===== config.mk =====
export PLATFORM = ihp-sg13g2
export DESIGN_NAME = l2_req_arbiter_flat
export DESIGN_NICKNAME = d
export VERILOG_FILES = /design/src/rtl/l2_req_arbiter_pkg.sv /design/src/rtl/l2_req_arbiter_if.sv /design/src/rtl/l2_arb_rr.sv /design/src/rtl/l2_req_arbiter.sv /design/src/flat_wrapper.sv
export SDC_FILE = /design/constraint.sdc
export NUM_CORES = 1
export LEC_CHECK = 0
export BUFFER_PORTS_ARGS = -buffer_cell sg13g2_buf_2
export CAP_MARGIN = 0
export CORE_ASPECT_RATIO = 0.75
export CORE_MARGIN = 20
export CORE_UTILIZATION = 49
export DETAILED_ROUTE_END_ITERATION = 7
export PLACE_DENSITY = 0.81
export SYNTH_ARGS = -nofsm -noshare
export SYNTH_HDL_FRONTEND = slang
export SYNTH_SLANG_ARGS = --single-unit

===== constraint.sdc =====
create_clock -name clk -period 1.19 [get_ports clk]
set_input_delay 0.119 -clock clk [delete_from_list [all_inputs] [get_ports clk]]
set_output_delay 0.119 -clock clk [all_outputs]
set_load 0.01 [all_outputs]

===== src/rtl/l2_req_arbiter_pkg.sv =====
// l2_req_arbiter_pkg: shared state codes, owner IDs and encodings for the L2 request arbiter
package l2_req_arbiter_pkg;
   typedef enum logic [1:0] {ARB_IDLE, ARB_ISSUE, ARB_WAIT, ARB_DONE} arb_state_t;
   typedef enum logic {OWN_IC = 1'b0, OWN_DC = 1'b1} owner_t;
   localparam logic READ = 1'b0;
   localparam logic WRITE = 1'b1;
   localparam logic ENABLE = 1'b1;
   localparam logic DISABLE = 1'b0;
   localparam logic [7:0] WATCHDOG_MAX = 8'd255;
endpackage


===== src/rtl/l2_req_arbiter_if.sv =====
// l2_req_arbiter_if: L1 requester and L2 controller handshake bundle around the arbiter
interface l2_req_arbiter_if;
   logic ic_req;
   logic [31:0] ic_addr;
   logic dc_req;
   logic [31:0] dc_addr;
   logic dc_rw;
   logic l2_busy;
   logic l2_complete;
   logic l2_req;
   logic [31:0] l2_addr;
   logic l2_rw;
   logic ic_gnt;
   logic dc_gnt;
   logic ic_done;
   logic dc_done;
   logic arb_timeout;
   modport master (
      output ic_req, ic_addr, dc_req, dc_addr, dc_rw, l2_busy, l2_complete,
      input l2_req, l2_addr, l2_rw, ic_gnt, dc_gnt, ic_done, dc_done, arb_timeout
   );
   modport slave (
      input ic_req, ic_addr, dc_req, dc_addr, dc_rw, l2_busy, l2_complete,
      output l2_req, l2_addr, l2_rw, ic_gnt, dc_gnt, ic_done, dc_done, arb_timeout
   );
endinterface


===== src/rtl/l2_arb_rr.sv =====
// l2_arb_rr: 2-way round-robin pick; on a tie the requester not served last wins
module l2_arb_rr import l2_req_arbiter_pkg::*; (
   input logic ic_req,
   input logic dc_req,
   input owner_t last_owner,
   output owner_t owner,
   output logic valid
);
   assign valid = ic_req | dc_req;
   assign owner = (ic_req & dc_req) ? (last_owner == OWN_IC ? OWN_DC : OWN_IC) : (dc_req ? OWN_DC : OWN_IC);
endmodule


===== src/rtl/l2_req_arbiter.sv =====
// l2_req_arbiter: grants one L1 cache at a time to the L2 controller, with a WAIT watchdog
module l2_req_arbiter import l2_req_arbiter_pkg::*; (
   input logic clk,
   input logic rst,
   l2_req_arbiter_if.slave bus
);
   arb_state_t state;
   owner_t owner, last_owner, pick;
   logic pick_valid;
   logic [7:0] wd_cnt;
   l2_arb_rr u_rr (
      .ic_req(bus.ic_req),
      .dc_req(bus.dc_req),
      .last_owner(last_owner),
      .owner(pick),
      .valid(pick_valid)
   );
   always_ff @(posedge clk) begin
      if (!rst) begin
         state <= ARB_IDLE;
         owner <= OWN_IC;
         last_owner <= OWN_DC;
         wd_cnt <= '0;
         bus.l2_req <= DISABLE;
         bus.l2_addr <= '0;
         bus.l2_rw <= READ;
         bus.ic_gnt <= DISABLE;
         bus.dc_gnt <= DISABLE;
         bus.ic_done <= DISABLE;
         bus.dc_done <= DISABLE;
         bus.arb_timeout <= DISABLE;
      end else begin
         case (state)
            ARB_IDLE: if (pick_valid) begin
               state <= ARB_ISSUE;
               owner <= pick;
               bus.l2_req <= ENABLE;
               bus.l2_addr <= pick == OWN_DC ? bus.dc_addr : bus.ic_addr;
               bus.l2_rw <= pick == OWN_DC ? bus.dc_rw : READ;
               bus.ic_gnt <= pick == OWN_IC;
               bus.dc_gnt <= pick == OWN_DC;
            end
            ARB_ISSUE: if (bus.l2_busy) begin
               state <= ARB_WAIT;
               bus.l2_req <= DISABLE;
               wd_cnt <= '0;
            end
            ARB_WAIT: if (bus.l2_complete) begin
               state <= ARB_DONE;
               bus.ic_done <= owner == OWN_IC;
               bus.dc_done <= owner == OWN_DC;
            end else begin
               // watchdog flags on the edge where the count reaches its ceiling; the FSM keeps waiting
               if (wd_cnt != WATCHDOG_MAX) wd_cnt <= wd_cnt + 8'd1;
               if (wd_cnt == WATCHDOG_MAX - 8'd1) bus.arb_timeout <= ENABLE;
            end
            ARB_DONE: begin
               state <= ARB_IDLE;
               last_owner <= owner;
               bus.ic_gnt <= DISABLE;
               bus.dc_gnt <= DISABLE;
               bus.ic_done <= DISABLE;
               bus.dc_done <= DISABLE;
            end
            default: state <= ARB_IDLE;
         endcase
      end
   end
endmodule


===== src/flat_wrapper.sv =====
// flat-port wrapper written by rule: the top's interface ports become plain ports
module l2_req_arbiter_flat import l2_req_arbiter_pkg::*;
  (clk, rst, bus_ic_req, bus_ic_addr, bus_dc_req, bus_dc_addr, bus_dc_rw, bus_l2_busy, bus_l2_complete, bus_l2_req, bus_l2_addr, bus_l2_rw, bus_ic_gnt, bus_dc_gnt, bus_ic_done, bus_dc_done, bus_arb_timeout);
  l2_req_arbiter_if bus_i ();
  input logic clk;
  input logic rst;
  input wire logic [$bits(bus_i.ic_req)-1:0] bus_ic_req;
  input wire logic [$bits(bus_i.ic_addr)-1:0] bus_ic_addr;
  input wire logic [$bits(bus_i.dc_req)-1:0] bus_dc_req;
  input wire logic [$bits(bus_i.dc_addr)-1:0] bus_dc_addr;
  input wire logic [$bits(bus_i.dc_rw)-1:0] bus_dc_rw;
  input wire logic [$bits(bus_i.l2_busy)-1:0] bus_l2_busy;
  input wire logic [$bits(bus_i.l2_complete)-1:0] bus_l2_complete;
  output wire logic [$bits(bus_i.l2_req)-1:0] bus_l2_req;
  output wire logic [$bits(bus_i.l2_addr)-1:0] bus_l2_addr;
  output wire logic [$bits(bus_i.l2_rw)-1:0] bus_l2_rw;
  output wire logic [$bits(bus_i.ic_gnt)-1:0] bus_ic_gnt;
  output wire logic [$bits(bus_i.dc_gnt)-1:0] bus_dc_gnt;
  output wire logic [$bits(bus_i.ic_done)-1:0] bus_ic_done;
  output wire logic [$bits(bus_i.dc_done)-1:0] bus_dc_done;
  output wire logic [$bits(bus_i.arb_timeout)-1:0] bus_arb_timeout;
  assign bus_i.ic_req = bus_ic_req;
  assign bus_i.ic_addr = bus_ic_addr;
  assign bus_i.dc_req = bus_dc_req;
  assign bus_i.dc_addr = bus_dc_addr;
  assign bus_i.dc_rw = bus_dc_rw;
  assign bus_i.l2_busy = bus_l2_busy;
  assign bus_i.l2_complete = bus_l2_complete;
  assign bus_l2_req = bus_i.l2_req;
  assign bus_l2_addr = bus_i.l2_addr;
  assign bus_l2_rw = bus_i.l2_rw;
  assign bus_ic_gnt = bus_i.ic_gnt;
  assign bus_dc_gnt = bus_i.dc_gnt;
  assign bus_ic_done = bus_i.ic_done;
  assign bus_dc_done = bus_i.dc_done;
  assign bus_arb_timeout = bus_i.arb_timeout;
  l2_req_arbiter u_core (.clk(clk), .rst(rst), .bus(bus_i));
endmodule

== Word level (Yosys, flattened, before mapping) ==
Index checks and enable logic that the tools add are counted.

* Register bits: 51
* Input bits: 71
* Output and inout port bits: 39
* Word-level logic and storage cells: 64

* Add/subtract/negate cells: 1
* Equal/unequal tests: 10
* Mux-type cells: 24
* Bitwise logic cells: 5
* Reduce and logical (&&, ||, !) cells: 12

{| class="wikitable"
|+ Operators with widths
! operator !! count
|-
| 32-bit two-way mux || 1
|-
| 8-bit two-way mux || 3
|-
| 8-bit case mux with 2 select lines || 1
|-
| 1-bit two-way mux || 10
|-
| 1-bit case mux with 2 select lines || 5
|-
| 3-bit AND reduction || 3
|-
| 8-bit by 1-bit adder with 8-bit output, second input constant || 1
|-
| 8-bit == test, second input constant || 1
|-
| 8-bit != test, second input constant || 1
|-
| 2-bit case mux with 4 select lines || 1
|-
| 2-bit nonzero test || 4
|-
| 2-bit two-way mux || 3
|-
| 2-bit != test, second input constant || 3
|-
| 2-bit AND reduction || 3
|-
| 2-bit == test, second input constant || 2
|-
| 2-bit by 1-bit != test with 1-bit output, second input constant || 2
|-
| 4-bit AND reduction || 1
|-
| 1-bit NOT || 3
|-
| 2-bit by 1-bit == test with 1-bit output, second input constant || 1
|-
| 2-bit zero test || 1
|-
| 1-bit AND || 1
|-
| 1-bit bitwise OR || 1
|}

== Logic depth before layout (Yosys ltp) ==
* Depth after elaboration: 5
* Mapped depth: 7
* Mapped depth without buffers: 4

== Cells and area by module ==
From an unflattened synthesis, not the netlist that was laid out.

* Cell total of the unflattened synthesis: 295
* Area total of the unflattened synthesis: 5183.6 µm²

{| class="wikitable"
|+ By module, submodules not included
! module !! times used !! cells an instance !! area an instance (µm²) !! seq. area each (µm²)
|-
| l2_req_arbiter || 1 || 292 || 5160.0 || 2498.4
|-
| l2_arb_rr || 1 || 3 || 23.6 || 0.0
|}

== Worst setup path before layout ==
OpenSTA, ideal clock, no wires.

* Kind: register to register
* From: register u_core.state[1]
* To: register u_core.wd_cnt[5]
* Setup time: 0.122 ns
* Arrival: 0.863 ns
* Required time: 1.068 ns
* Path slack: 0.206 ns
* Cell stages (with the launch flop): 7
* Path buffers: 2
* Path through: dfrbpq_1 > buf_16 > nor2b_2 > a22oi_1 > buf_4 > nor3_1 > mux2_1

* Cells in the longest elaborated chain, start to end: 3
* Elaborated cells on any way between the ends: 8
* Classes of those cells: eq/ne (5); mux (1); reduce/logical (2)

{| class="wikitable"
|+ RTL lines
! item !! line !! source
|-
| start, declared || l2_req_arbiter.sv:7 || <nowiki>arb_state_t state;</nowiki>
|-
| start signal, assigned || l2_req_arbiter.sv:20 || <nowiki>state <= ARB_IDLE;</nowiki>
|-
| start signal, assigned || l2_req_arbiter.sv:35 || <nowiki>state <= ARB_ISSUE;</nowiki>
|-
| start signal, assigned || l2_req_arbiter.sv:44 || <nowiki>state <= ARB_WAIT;</nowiki>
|-
| 2-bit == test / 2-bit by 1-bit == test with 1-bit output (equally long branches) || l2_req_arbiter.sv:33 || <nowiki>case (state)</nowiki>
|-
| 2-bit by 1-bit != test with 1-bit output (no line) (tied with other cells) || -- ||
|-
| 4-bit AND reduction (no line) || -- ||
|-
| end signal, assigned || l2_req_arbiter.sv:54 || <nowiki>if (wd_cnt != WATCHDOG_MAX) wd_cnt <= wd_cnt + 8'd1;</nowiki>
|-
| end, declared || l2_req_arbiter.sv:10 || <nowiki>logic [7:0] wd_cnt;</nowiki>
|}

Parallel ways exist; a longest one is shown, timed or not.
A chain may end at the register's enable or synchronous reset.

== Worst setup path after layout ==
* From: register u_core.state[1]
* To: register, netlist name u_core.bus.l2_addr[22]

* Cells in the longest elaborated chain, start to end: 2

{| class="wikitable"
|+ RTL lines
! item !! line
|-
| 2-bit zero test || l2_req_arbiter.sv:33
|-
| 2-bit AND reduction (no line) || --
|}

Every way passes these cells.

==> out/results.tsv <==
stage	metric	value	unit
synthesis	ys_seq_area_share	56.6	%
cells_and_area	final_core_util	67.9	%
timing	finalHoldViolations	0	
cells_and_area	fillers	471	
power	p_leak	197	nW
timing	max_freq	893	MHz
hold_path	min_path_type	in2reg	
clock_network	cts_tree	done	
power	ir_drop	10.8	mV
detailed_routing	drcViolationCount	0	
floorplan	coreArea	8690	µm²
synthesis	synth_xor_area_share	0	%
timing	setup_tns	0	ns
synthesis	synth.area.mux_share	0.822	%
clock_network	cts_root_buf	buf_4	
detailed_routing	drt_pass1_iterations	4	
timing	fin_ws	0.0698	ns
power	power_density	619	nW/µm²
detailed_routing	via_count	2269	
floorplan	start_util	50.8	%
grt	grt_max_degree	9	
cells_and_area	fin_nets	503	
detailed_routing	drt_iter0_drc	107	
detailed_routing	routedWlPerCell	23.6	µm
grt	globalRouteOverflowTotal	0	
synthesis	synth_comb_area_leader	compound AO/OA/AOI/OAI gates	
critical_path	reg2reg_from	u_core.state[1]$_SDFFE_PN0P_	
power	p_total	3.65	mW
synthesis	synth-simple-area-share	15.3	%
clock_network	clk_latency	0.23	ns
critical_path	cp_slowest_cell	dfrbpq_1	
hold_path	worstHoldEndpoint	u_core.bus.l2_addr[16]$_SDFFE_PN0P_	
cells_and_area	area_delta_synth_final	33.6	%
cells_and_area	layout_common_cells	buf_2 (116), dfrbpq_1 (51), tiehi (51)	
timing	period_share	94.1	%
hold_path	hold_depth	3	
critical_path	cp.required	1.28	ns
floorplan	fp.dieW	150	µm
floorplan	die_h	122	µm
place	dp_slack	0.0756	ns
critical_path	path_cells	nor2_2 > and3_1 > buf_2 > buf_1 > a22oi_1 > a21oi_1	
cells_and_area	multi_input_area	1580	µm²
timing	slew_violations	0	
clock_network	postCtsSetupRepairBufs	0	
floorplan	tap_cells	0	
floorplan	io_pins	110	
clock_network	path_clk_slew	0.05	ns
timing	drv_fanout	0	
place	dp.cells	421	
critical_path	path_buf_inv	2	
synthesis	avgSynthCellArea	17.7	µm²
detailed_routing	route.metal4.wl	170	µm
synthesis	synth_compound_area_share	19.6	%
synthesis	yosys_warnings	1	
detailed_routing	wl	10300	µm
critical_path	worst_r2r_path_depth	6	
critical_path	end_kind	flop	
detailed_routing	ant_nets	0	
critical_path	r2r_end	u_core.bus.l2_addr[22]$_SDFFE_PN0P_	
detailed_routing	wl_metal2	5310	µm
clock_network	h-tree-depth	3	
place	place_area	5740	µm²
place	dp_hpwl	8640	µm
run_status	status	finished, final reports clean	
timing	max-slew-margin-rel	88.5	%
detailed_routing	route.metal3.wl	4790	µm
place	place.gp.congestion	0.590	
detailed_routing	via_per_inst	5.22	
critical_path	rrSetupSlack	0.07	ns
critical_path	max_stage_delay	0.24	ns
synthesis	ys_seq_elements	51	
cells_and_area	layout_commonest_cell	buf_2	
cells_and_area	drive_above_1_share	29.9	%
floorplan	die-area	18300	µm²
grt	grt_pass1_vias	2425	
clock_network	cts.sinks	51	
timing	worst_slew_pin_slew	0.290	ns
timing	layout_min_cycle_time	1.12	ns
timing	timing.hold.ws	0.0548	ns
cells_and_area	design_area	5900	µm²
floorplan	rows	21	
grt	antenna_found_initial	0	
critical_path	arrival	1.21	ns
timing	setup_viol	0	
synthesis	syn_area	4410	µm²
cells_and_area	antenna_cells	0	
critical_path	crit_fanout	8	
critical_path	path_delay_family	buffers and inverters	
cells_and_area	stdcell_count	435	
synthesis	synthCells	250	
place	io_buffers	109	
timing	finalClockSkew	0.00332	ns
clock_network	clockBufferDepth	2	
flow_run	max-cap-violations	0	
cells_and_area	seq_area	2500	µm²
clock_network	cts_buffers	9	
critical_path	start_kind	flop	
hold_path	hp-start	bus_ic_addr[16]	
grt	gr-usage-all-layers	7.86	%
grt	grt_pass1_wl	15600	µm
timing	rsz0062_at_grt	false	
synthesis	synth_cell_type_count	26	
critical_path	path_class	reg2reg	
-- repair_timing --
item,in CTS,in global routing
endpoints found under the hold margin,0,0
setup endpoints to repair,0,9
hold buffers,0,0
gates resized for setup,0,2
-- report_power, final --
part	total (mW)	internal (mW)	switching, mW
Sequential	2.51	2.46	0.0456
Clock	0.652	0.291	0.360
Combinational	0.492	0.226	0.266
-- synth_stat cells --
master / number / area share (%)
dfrbpq_1: 51 / 57
a21oi_1: 44 / 9.0
nand2_1: 39 / 6.4
a22oi_1: 36 / 8.8
inv_1: 11 / 1.4
nor2_1: 9 / 1.5
buf_4: 7 / 2.3
o21ai_1: 7 / 1.4
nand3_1: 6 / 1.2
buf_1: 5 / 0.82
nor3_1: 5 / 1.0
and2_1: 4 / 0.82
and3_1: 4 / 1.2
buf_8: 3 / 1.6
buf_2: 2 / 0.41
mux2_1: 2 / 0.82
nand2b_1: 2 / 0.41
nand3b_1: 2 / 0.58
nor2b_1: 2 / 0.41
nor2b_2: 2 / 0.58
or3_1: 2 / 0.58
a21o_1: 1 / 0.29
buf_16: 1 / 1.0
nor2_2: 1 / 0.25
or4_1: 1 / 0.33
tiehi: 1 / 0.16
-- worst max path at each step --
stage	from	endpoint	slack, ns	cells past startpoint
6_report	u_core.state[1]$_SDFFE_PN0P_	u_core.bus.l2_addr[22]$_SDFFE_PN0P_	0.07	6
5_1_grt	u_core.state[0]$_SDFFE_PN0P_	u_core.bus.l2_addr[22]$_SDFFE_PN0P_	0.001	6
4_1_cts	u_core.state[1]$_SDFFE_PN0P_	u_core.bus.l2_addr[21]$_SDFFE_PN0P_	0.06	5
3_5_place_dp	u_core.state[1]$_SDFFE_PN0P_	u_core.bus.l2_addr[26]$_SDFFE_PN0P_	0.08	5
3_3_place_gp	u_core.state[0]$_SDFFE_PN0P_	u_core.wd_cnt[1]$_SDFFE_PN0P_	0.12	6
2_1_floorplan	u_core.state[1]$_SDFFE_PN0P_	u_core.wd_cnt[5]$_SDFFE_PN0P_	0.21	6
-- routing by layer --
| layer | up-vias | GRT usage (%) | share of wire [%] |
|---|---|---|---|
| Metal5 | - | 0 | 0.16 |
| Metal4 | 6 | 0 | 1.7 |
| Metal3 | 34 | 12.8 | 47 |
| Metal2 | 984 | 19.5 | 52 |
| Metal1 | 1245 | - | - |
-- kinds of logic (layout without fill, tap and decap cells) --
group,Yosys count,after routing
other,1,51
buffers and inverters,29,164
DFF,51,51
and+or+nand+nor,79,79
AOI/OAI and AO/OA,88,88
muxes,2,2
-- state kept, by name, indices dropped and copies added, names as in the netlist --
signal / count
u_core.bus.dc_gnt: 1
u_core.bus.l2_addr: 32
u_core.bus.arb_timeout: 1
u_core.state: 2
u_core.wd_cnt: 8
u_core.bus.ic_done: 1
u_core.bus.ic_gnt: 1
u_core.bus.l2_req: 1
u_core.bus.l2_rw: 1
u_core.last_owner: 1
u_core.owner: 1
u_core.bus.dc_done: 1
-- area by class of cell --
cell class	instances	area share, %
clock buffers	9	2.21
flip-flops and latches	51	42.4
repair buffers	139	20.9
clock inverters	5	0.461
inverters	11	1.02
tie cells	51	6.27
multi-input cells	169	26.7
-- worst min-delay path: cells and delay by family --
family                 cells  cell delay [ns]
and+or+nand+nor            1             0.03
AOI/OAI and AO/OA          1             0.05
buffers and inverters      1             0.06
Power figures use the tool's default switching activity.
